$ cat src/rtl/frame_pipe_sequencer.sv
// frame_pipe_sequencer: latches a pose per frame, runs mesh pipes one at a time, then the rasterizer.
// Optional watchdog abort on stalled pipes is built only when FRAME_SEQ_WATCHDOG_EN is defined.
module frame_pipe_sequencer #(
   parameter int NUM_MESH = 2,
   parameter int TIMEOUT  = 65535
) (
   input  logic                clock,
   input  logic                reset,
   input  logic                frame_tick,
   input  logic                pose_valid,
   input  logic [31:0]         roll_in,
   input  logic [31:0]         pitch_in,
   input  logic [31:0]         yaw_in,
   input  logic [31:0]         x_in,
   input  logic [31:0]         y_in,
   input  logic [31:0]         z_in,
   output logic [31:0]         roll,
   output logic [31:0]         pitch,
   output logic [31:0]         yaw,
   output logic [31:0]         x,
   output logic [31:0]         y,
   output logic [31:0]         z,
   output logic [NUM_MESH-1:0] mesh_update_mvp,
   output logic [NUM_MESH-1:0] mesh_start,
   input  logic [NUM_MESH-1:0] mesh_done,
   output logic                raster_start,
   input  logic                raster_done,
   output logic                busy,
   output logic                frame_done,
   output logic                frame_drop,
   output logic                error,
   output logic [15:0]         frame_count,
   output logic [7:0]          drop_count
);
   localparam int IW = NUM_MESH > 1 ? $clog2(NUM_MESH) : 1;
   localparam logic [2:0] S_IDLE = 3'd0, S_UPDATE = 3'd1, S_START = 3'd2, S_WAIT = 3'd3,
                          S_RGO = 3'd4, S_RWAIT = 3'd5, S_DONE = 3'd6;

   logic [2:0]       state_q, state_d;
   logic [IW-1:0]    idx_q, idx_d;
   logic [5:0][31:0] pose_q, pose_d;
   logic [15:0]      fc_q, fc_d;
   logic [7:0]       dc_q, dc_d;
   logic             drop, err_c;
`ifdef FRAME_SEQ_WATCHDOG_EN
   localparam logic [23:0] TO = 24'(TIMEOUT);
   logic [23:0]      wd_q, wd_d;
`endif

   assign drop = frame_tick && state_q != S_IDLE;

   always_comb begin
      state_d = state_q;
      idx_d   = idx_q;
      pose_d  = pose_q;
      fc_d    = fc_q;
      err_c   = 1'b0;
      dc_d    = (drop && dc_q != 8'hFF) ? dc_q + 8'd1 : dc_q;
`ifdef FRAME_SEQ_WATCHDOG_EN
      wd_d    = wd_q;
`endif
      case (state_q)
         S_IDLE: if (frame_tick) begin
            pose_d  = pose_valid ? {z_in, y_in, x_in, yaw_in, pitch_in, roll_in} : pose_q;
            idx_d   = '0;
            state_d = S_UPDATE;
         end
         S_UPDATE: state_d = S_START;
         S_START: begin
            state_d = S_WAIT;
`ifdef FRAME_SEQ_WATCHDOG_EN
            wd_d    = '0;
`endif
         end
         S_WAIT: if (mesh_done[idx_q]) begin
            state_d = (idx_q == IW'(NUM_MESH - 1)) ? S_RGO : S_START;
            idx_d   = (idx_q == IW'(NUM_MESH - 1)) ? idx_q : idx_q + IW'(1);
         end
`ifdef FRAME_SEQ_WATCHDOG_EN
         else if (wd_q == TO) begin
            err_c   = 1'b1;
            state_d = S_IDLE;
         end else wd_d = wd_q + 24'd1;
`endif
         S_RGO: begin
            state_d = S_RWAIT;
`ifdef FRAME_SEQ_WATCHDOG_EN
            wd_d    = '0;
`endif
         end
         S_RWAIT: if (raster_done) state_d = S_DONE;
`ifdef FRAME_SEQ_WATCHDOG_EN
         else if (wd_q == TO) begin
            err_c   = 1'b1;
            state_d = S_IDLE;
         end else wd_d = wd_q + 24'd1;
`endif
         S_DONE: begin
            fc_d    = fc_q + 16'd1;
            state_d = S_IDLE;
         end
         default: state_d = S_IDLE;
      endcase
   end

   always_ff @(posedge clock) begin
      if (reset) begin
         state_q <= S_IDLE;
         idx_q   <= '0;
         pose_q  <= '0;
         fc_q    <= '0;
         dc_q    <= '0;
`ifdef FRAME_SEQ_WATCHDOG_EN
         wd_q    <= '0;
`endif
      end else begin
         state_q <= state_d;
         idx_q   <= idx_d;
         pose_q  <= pose_d;
         fc_q    <= fc_d;
         dc_q    <= dc_d;
`ifdef FRAME_SEQ_WATCHDOG_EN
         wd_q    <= wd_d;
`endif
      end
   end

   // pulses are masked while reset is asserted so a mid-frame reset emits nothing
   assign mesh_update_mvp = (!reset && state_q == S_UPDATE) ? '1 : '0;
   assign mesh_start      = (!reset && state_q == S_START) ? NUM_MESH'(1) << idx_q : '0;
   assign raster_start    = !reset && state_q == S_RGO;
   assign frame_done      = !reset && state_q == S_DONE;
   assign frame_drop      = !reset && drop;
`ifdef FRAME_SEQ_WATCHDOG_EN
   assign error           = !reset && err_c;
`else
   assign error           = 1'b0;
`endif
   assign busy            = state_q != S_IDLE;
   assign frame_count     = fc_q;
   assign drop_count      = dc_q;
   assign roll            = pose_q[0];
   assign pitch           = pose_q[1];
   assign yaw             = pose_q[2];
   assign x               = pose_q[3];
   assign y               = pose_q[4];
   assign z               = pose_q[5];
endmodule

$ cat config.mk
export PLATFORM = ihp-sg13g2
export DESIGN_NAME = frame_pipe_sequencer
export DESIGN_NICKNAME = d
export VERILOG_FILES = /design/src/rtl/frame_pipe_sequencer.sv
export SDC_FILE = /design/constraint.sdc
export NUM_CORES = 1
export LEC_CHECK = 0
export ABC_AREA = 1
export BUFFER_PORTS_ARGS = -buffer_cell sg13g2_buf_2
export CORE_UTILIZATION = 46
export CTS_CLUSTER_SIZE = 7
export DETAILED_ROUTE_END_ITERATION = 16
export PLACE_DENSITY_LB_ADDON = 0.15
export SETUP_SLACK_MARGIN = 0.1
export SLEW_MARGIN = 0
export SYNTH_ARGS = -nofsm -noshare
export SYNTH_HDL_FRONTEND = slang
export SYNTH_SLANG_ARGS = --single-unit
$ cat constraint.sdc
create_clock -name clock -period 1.9 [get_ports clock]
set_input_delay 0.095 -clock clock [delete_from_list [all_inputs] [get_ports clock]]
set_output_delay 0.095 -clock clock [all_outputs]
set_load 0.05 [all_outputs]
==> results.ini, run 1 <==
[cts]
cts_tree = built
root_buffer = buf_8
path_clk_slew_ps = 20
clkLatencyLatePin_ps = 290
h-tree-depth = 3
numClockSinks = 220
numCtsBuffers = 41
cts.path.max_buffers = 3

[layout]
area_delta_synth_final_pct = 50.77
antenna_cells = 0
fin_nets = 2008
fillers = 1693
fin_cells = 1808
layout-drive-gt1-share = 0.2655
post-route-util = 0.7072

[floorplan]
taps = 0
die_w_um = 227.4
initial_core_util = 0.4690
fp.dieArea_um2 = 51690
ios = 424
rows = 50
fp.dieH_um = 227.4
core_um2 = 36290

[sta]
fanout_violations = 0
setup_viol = 0
fin_crit_sh = 0.8734
fmax_mhz = 602.6
period_minus_slack_ps = 1660
tns_ps = 0
whs_ps = 19.28
hold_viol_final = 0
worst_pin_slew_ps = 230.0
slew_viol_final = 0
rsz0062_at_grt = false
finClkSkew_ps = 8.217
slew_headroom = 0.9083

[worst_setup_path]
required_ps = 2060
crit_chain = inv_16 -> nand3_1 -> nor2_2 -> nand4_1 -> nor3_2 -> nand4_1 -> buf_2 -> nor3_2 -> nand2_2 -> nand2b_2 -> nor2b_2
arrival_ps = 1820
max_stage_delay_ps = 250
r2r_start = state_q[0]$_SDFFE_PP0P_
r2r_cells = 11
rr_endpoint = frame_count[15]$_SDFFE_PP0P_
end_kind = flop
critPathKind = flop to flop
regToRegSetupSlack_ps = 240
crit_slowest_cell = dfrbpq_2
path_max_fanout = 6
cp-start-kind = flop

[global_routing]
grt_pass1_vias = 9169
grt_overflow = 0
grt_max_degree = 9
grt_pass1_wl_um = 64940
grt.total_usage = 0.1095
antenna_found_initial = 0

[place]
place.gp.congestion = 0.5789
hpwl_um = 35040
dp_cells = 1685
io_buffers = 422

[flow_run]
maxCapViolCount = 0

[synth]
ys_top_cells_by_count = dfrbpq_1 (220), inv_1 (210), a21oi_1 (198), o21ai_1 (198), buf_1 (70)
yosysWarningCount = 1
synth_area_leaders = dfrbpq_1 (63%), a21oi_1 (11%), o21ai_1 (11%), inv_1 (6.7%), buf_1 (3.0%)
syn_area_um2 = 17020
synth_cell_types = 24
avgSynthCellArea_um2 = 16.97
synth.top_cell.area_share = 0.6332
yosysMostFrequentCell = dfrbpq_1
ys_seq_area_frac = 0.6332
yosysTopAreaCell = dfrbpq_1
synthCells = 1003
synth_seq_cells = 220
ys.flop_type = dfrbpq_1

[routing]
drt_iter0_markers = 548
vias_per_cell = 4.971
wirelength_um = 44530
firstDrtPassIters = 4
detail-route-antenna-nets = 0
drc = 0
avgRoutedWirePerCell_um = 24.63
vias = 8988

[min_path]
hp-start = pitch_in[21]
hold_depth = 3
min_to = pitch[21]$_SDFFE_PP0P_
hold_path.class = primary input to flop

[outcome]
status = complete, no violations

[power]
leakage_uw = 0.8539
ir_drop_v = 0.008187
p_per_area_nw_per_um2 = 554.5
power_uw = 14230

[metrics by stage]
stage,setup WS (ps),cell area (um^2)
after global routing,101.4,25660
after global placement,239.5,22700
after CTS,176.6,25560
after floorplan,363.4,18610
final,240.4,25660
after detailed placement,198.5,22700
[layer usage]
layer / global-route usage / wire [um] / share of wire
Metal2: 0.2752 / 23900 / 0.54
Metal3: 0.1706 / 19300 / 0.43
Metal5: 0 / 0 / 0
Metal4: 0.003129 / 1329 / 0.030
[power by group]
part           internal (uW)  switching, uW  total [uW]
combinational            814           1930        2740
sequential              7110            211        7320
clock                   2790           1380        4170
[registers in the layout (all words and copies together), names as in the netlist]
register	flops
frame_count	16
y	32
idx_q	1
pitch	32
state_q	3
drop_count	8
yaw	32
x	32
z	32
roll	32
[worst max-delay path by stage]
stage,from,end,cells past startpoint
2_1_floorplan,frame_count[1]$_SDFFE_PP0P_,frame_count[15]$_SDFFE_PP0P_,9
3_3_place_gp,state_q[0]$_SDFFE_PP0P_,frame_count[15]$_SDFFE_PP0P_,10
3_5_place_dp,state_q[0]$_SDFFE_PP0P_,frame_count[15]$_SDFFE_PP0P_,10
4_1_cts,state_q[0]$_SDFFE_PP0P_,frame_count[15]$_SDFFE_PP0P_,10
5_1_grt,state_q[0]$_SDFFE_PP0P_,frame_count[15]$_SDFFE_PP0P_,11
6_report,state_q[0]$_SDFFE_PP0P_,frame_count[15]$_SDFFE_PP0P_,11
[cell families after synthesis]
| kind of cell | after synthesis | synth area share |
|---|---|---|
| DFF | 220 | 0.6332 |
| and+or+nand+nor | 101 | 0.05095 |
| buffers and inverters | 283 | 0.1031 |
| AOI/OAI and AO/OA | 397 | 0.2119 |
| other | 2 | 0.0008528 |
[cells in the final DEF (no fill, tap or decap), drive strengths merged, types with 2 or more instances in the layout]
| master | Yosys | routed |
|---|---|---|
| dfrbpq | 220 | 220 |
| nor2 | 32 | 32 |
| o21ai | 198 | 198 |
| and2 | 3 | 3 |
| nor3 | 28 | 28 |
| nor2b | 8 | 8 |
| nand3 | 9 | 9 |
| buf | 72 | 580 |
| nand2 | 17 | 17 |
| a21oi | 198 | 198 |
| dlygate4sd3 | 0 | 77 |
| tiehi | 1 | 220 |
| nand4 | 2 | 2 |
| inv | 211 | 212 |
[layout make-up]
| type | instances | area [um^2] | area share |
|---|---|---|---|
| flip-flops and latches | 220 | 10780 | 0.4200 |
| tie cells | 221 | 1604 | 0.06250 |
| inverters | 211 | 1178 | 0.04589 |
| clock inverters | 1 | 10.89 | 0.0004242 |
| multi-input cells | 498 | 4474 | 0.1743 |
| clock buffers | 41 | 1664 | 0.06483 |
| repair buffers | 616 | 5953 | 0.2320 |
[critical path: cells and delay by family, from the launching register on]
kind | cells | cell delay [ps]
buffers and inverters | 2 | 160
AND/OR/NAND/NOR | 9 | 1130
flip-flops | 1 | 250
[repair_timing]
action                                 4_1_cts  5_1_grt
endpoints found under the hold margin       73        4
setup buffers                                0        4
hold buffers                                73        4
setup endpoints to repair                    0        7
gates resized for setup                      0        1
Power figures use the tool's default switching activity.
==> inputs of run 2 (changes only) <==
--- a/config.mk
+++ b/config.mk
@@ -7,7 +7,7 @@
 export LEC_CHECK = 0
 export ABC_AREA = 1
 export BUFFER_PORTS_ARGS = -buffer_cell sg13g2_buf_2
-export CORE_UTILIZATION = 46
+export CORE_UTILIZATION = 35
 export CTS_CLUSTER_SIZE = 7
 export DETAILED_ROUTE_END_ITERATION = 16
 export PLACE_DENSITY_LB_ADDON = 0.15
==> run 2 against run 1 <==
Wire length up 2.5%; fmax shrank 0.87%; combinational power increased by 3%.
==> results.ini, run 2 (same netlist as run 1, synthesis figures left out) <==
[outcome]
status = complete, no violations

[routing]
drc = 0  ; unchanged
firstDrtPassIters = 4  ; unchanged
vias_per_cell = 4.894  ; -1.6%
drt_iter0_markers = 359  ; -34%
detail-route-antenna-nets = 0  ; unchanged
avgRoutedWirePerCell_um = 24.35  ; -1.1%
wirelength_um = 45630  ; +2.5%
vias = 9171  ; +2.0%

[layout]
fin_nets = 2074  ; +3.3%
post-route-util = 0.5628  ; -0.1444
layout-drive-gt1-share = 0.2588  ; -0.006682
area_delta_synth_final_pct = 56.61
antenna_cells = 0  ; unchanged
layout.cells.most_common = buf_2
fin_cells = 1874  ; +3.7%
fillers = 2567  ; +52%
mostFrequentLayoutCells = buf_2 (430), tiehi (220), dfrbpq_1 (219)

[sta]
hold_viol_final = 0  ; unchanged
fin_crit_sh = 0.8811  ; +0.007692
fmax_mhz = 597.3  ; -0.87%
slew_viol_final = 0  ; unchanged
fanout_violations = 0  ; unchanged
period_minus_slack_ps = 1674  ; +14.61 ps
tns_ps = 0  ; unchanged
worst_pin_slew_ps = 239.8  ; +9.868 ps
setup_viol = 0  ; unchanged
rsz0062_at_grt = false
slew_headroom = 0.9044  ; -0.003935
finClkSkew_ps = 5.132  ; -3.085 ps

[global_routing]
use_metal4 = 0.001788  ; -0.001341
grt.total_usage = 0.08884  ; -0.02068
grt_pass1_vias = 9406  ; +2.6%
grt_use_metal3 = 0.1417  ; -0.02894
grt_pass1_wl_um = 66610  ; +2.6%
grt_max_degree = 9  ; unchanged
antenna_found_initial = 0  ; unchanged
grt_overflow = 0  ; unchanged
use_metal2 = 0.2197  ; -0.05549
busiest_layer = Metal2

[cts]
path_clk_slew_ps = 30  ; about the same
root_buffer = buf_8
numClockSinks = 220  ; unchanged
clkLatencyLatePin_ps = 290  ; about the same
cts_tree = built
cts.path.max_buffers = 3  ; unchanged
h-tree-depth = 3  ; unchanged
numCtsBuffers = 41  ; unchanged

[floorplan]
ios = 424  ; unchanged
taps = 0  ; unchanged
initial_core_util = 0.3593  ; -0.1097
fp.dieArea_um2 = 65290  ; +26%
core_um2 = 47370  ; +31%
die_w_um = 255.5  ; +12%
fp.dieH_um = 255.5  ; +12%
rows = 57  ; +14%

[min_path]
min_to = yaw[28]$_SDFFE_PP0P_
hp-start = yaw_in[28]
hold_path.class = primary input to flop
hold_depth = 3  ; unchanged

[place]
hpwl_um = 35710  ; +1.9%
place.gp.congestion = 0.5776  ; -0.22%
dp_cells = 1692  ; +0.42%
io_buffers = 422  ; unchanged

[worst_setup_path]
rr_endpoint = frame_count[13]$_SDFFE_PP0P_
max_stage_delay_ps = 250  ; about the same
critPathKind = flop to flop
crit_slowest_cell = dfrbpq_2
crit_chain = inv_16 -> nand3_1 -> nor2_2 -> nand4_1 -> nor3_2 -> nand4_1 -> buf_1 -> nor2_2 -> and2_1 -> nor2_1 -> nor3_1
arrival_ps = 1830  ; about the same
end_kind = flop
cp-start-kind = flop
required_ps = 2050  ; about the same
regToRegSetupSlack_ps = 230  ; about the same
path_max_fanout = 6  ; unchanged
r2r_cells = 11  ; unchanged
r2r_start = state_q[0]$_SDFFE_PP0P_

[flow_run]
maxCapViolCount = 0  ; unchanged

[power]
leakage_uw = 1.491  ; +75%
ir_drop_v = 0.008128  ; -0.72%
p_per_area_nw_per_um2 = 537.4  ; -3.1%

## run 2: changes by cell type in the layout (fill, tap and decap cells not counted)
cell,before,now
buf_8,9,10
buf_1,110,118
dlygate4sd3_1,77,130
buf_4,1,3
buf_2,428,430
## run 2: how the worst max path moves through the flow
stage                                 from                           end  slack (ps)  cells past startpoint
3_3_place_gp       state_q[0]$_SDFFE_PP0P_  frame_count[15]$_SDFFE_PP0P_         200                     10
6_report           state_q[0]$_SDFFE_PP0P_  frame_count[13]$_SDFFE_PP0P_         230                     11
5_1_grt            state_q[0]$_SDFFE_PP0P_  frame_count[15]$_SDFFE_PP0P_          70                     10
4_1_cts            state_q[0]$_SDFFE_PP0P_  frame_count[15]$_SDFFE_PP0P_         130                     10
3_5_place_dp       state_q[0]$_SDFFE_PP0P_  frame_count[15]$_SDFFE_PP0P_         150                     10
2_1_floorplan  frame_count[1]$_SDFFE_PP0P_  frame_count[15]$_SDFFE_PP0P_         360                      9
## run 2: layout make-up
cell class | instances | area [um^2] | area share
inverters | 211 | 1178 | 0.04417
clock inverters | 1 | 10.89 | 0.0004084
multi-input cells | 498 | 4474 | 0.1678
clock buffers | 41 | 1664 | 0.06241
flip-flops and latches | 220 | 10780 | 0.4044
tie cells | 221 | 1604 | 0.06017
repair buffers | 682 | 6947 | 0.2606
## run 2: what timing repair did
item,4_1_cts,5_1_grt
hold buffers,120,10
resized for setup,0,1
setup buffers,0,10
endpoints found under the setup margin,0,6
endpoints found under the hold margin,122,10
## run 2: per-stage QoR
step	power (uW)	cell area [um^2]	setup WS [ps]	hold slack (ps)
finish	14330	26660	225.8	20.75
global placement	9973	22780	200.9	273.4
floorplan	9058	18610	363.4	235.3
CTS	14380	26420	134.2	0.09659
detailed placement	10000	22790	151.0	277.5
global route	14830	26660	68.49	-0.6356
## run 2: report_power, final
part,total (uW),switching (uW),internal [uW]
Combinational,2810,1920,883
Sequential,7320,215,7110
Clock,4200,1400,2790
Total,14300,3540,10800
## run 2: worst max-delay path, delay by kind of cell (launching register included)
family	cells	cell delay [ps]
buf+inv	2	160
flops	1	250
simple gates	9	1140
## run 2: routing by layer
layer / vias to the layer above / wire, um
Metal2: 4100 / 24490
Metal3: 118 / 20150
Metal1: 4951 / -
Metal4: 2 / 990
Metal5: - / 1
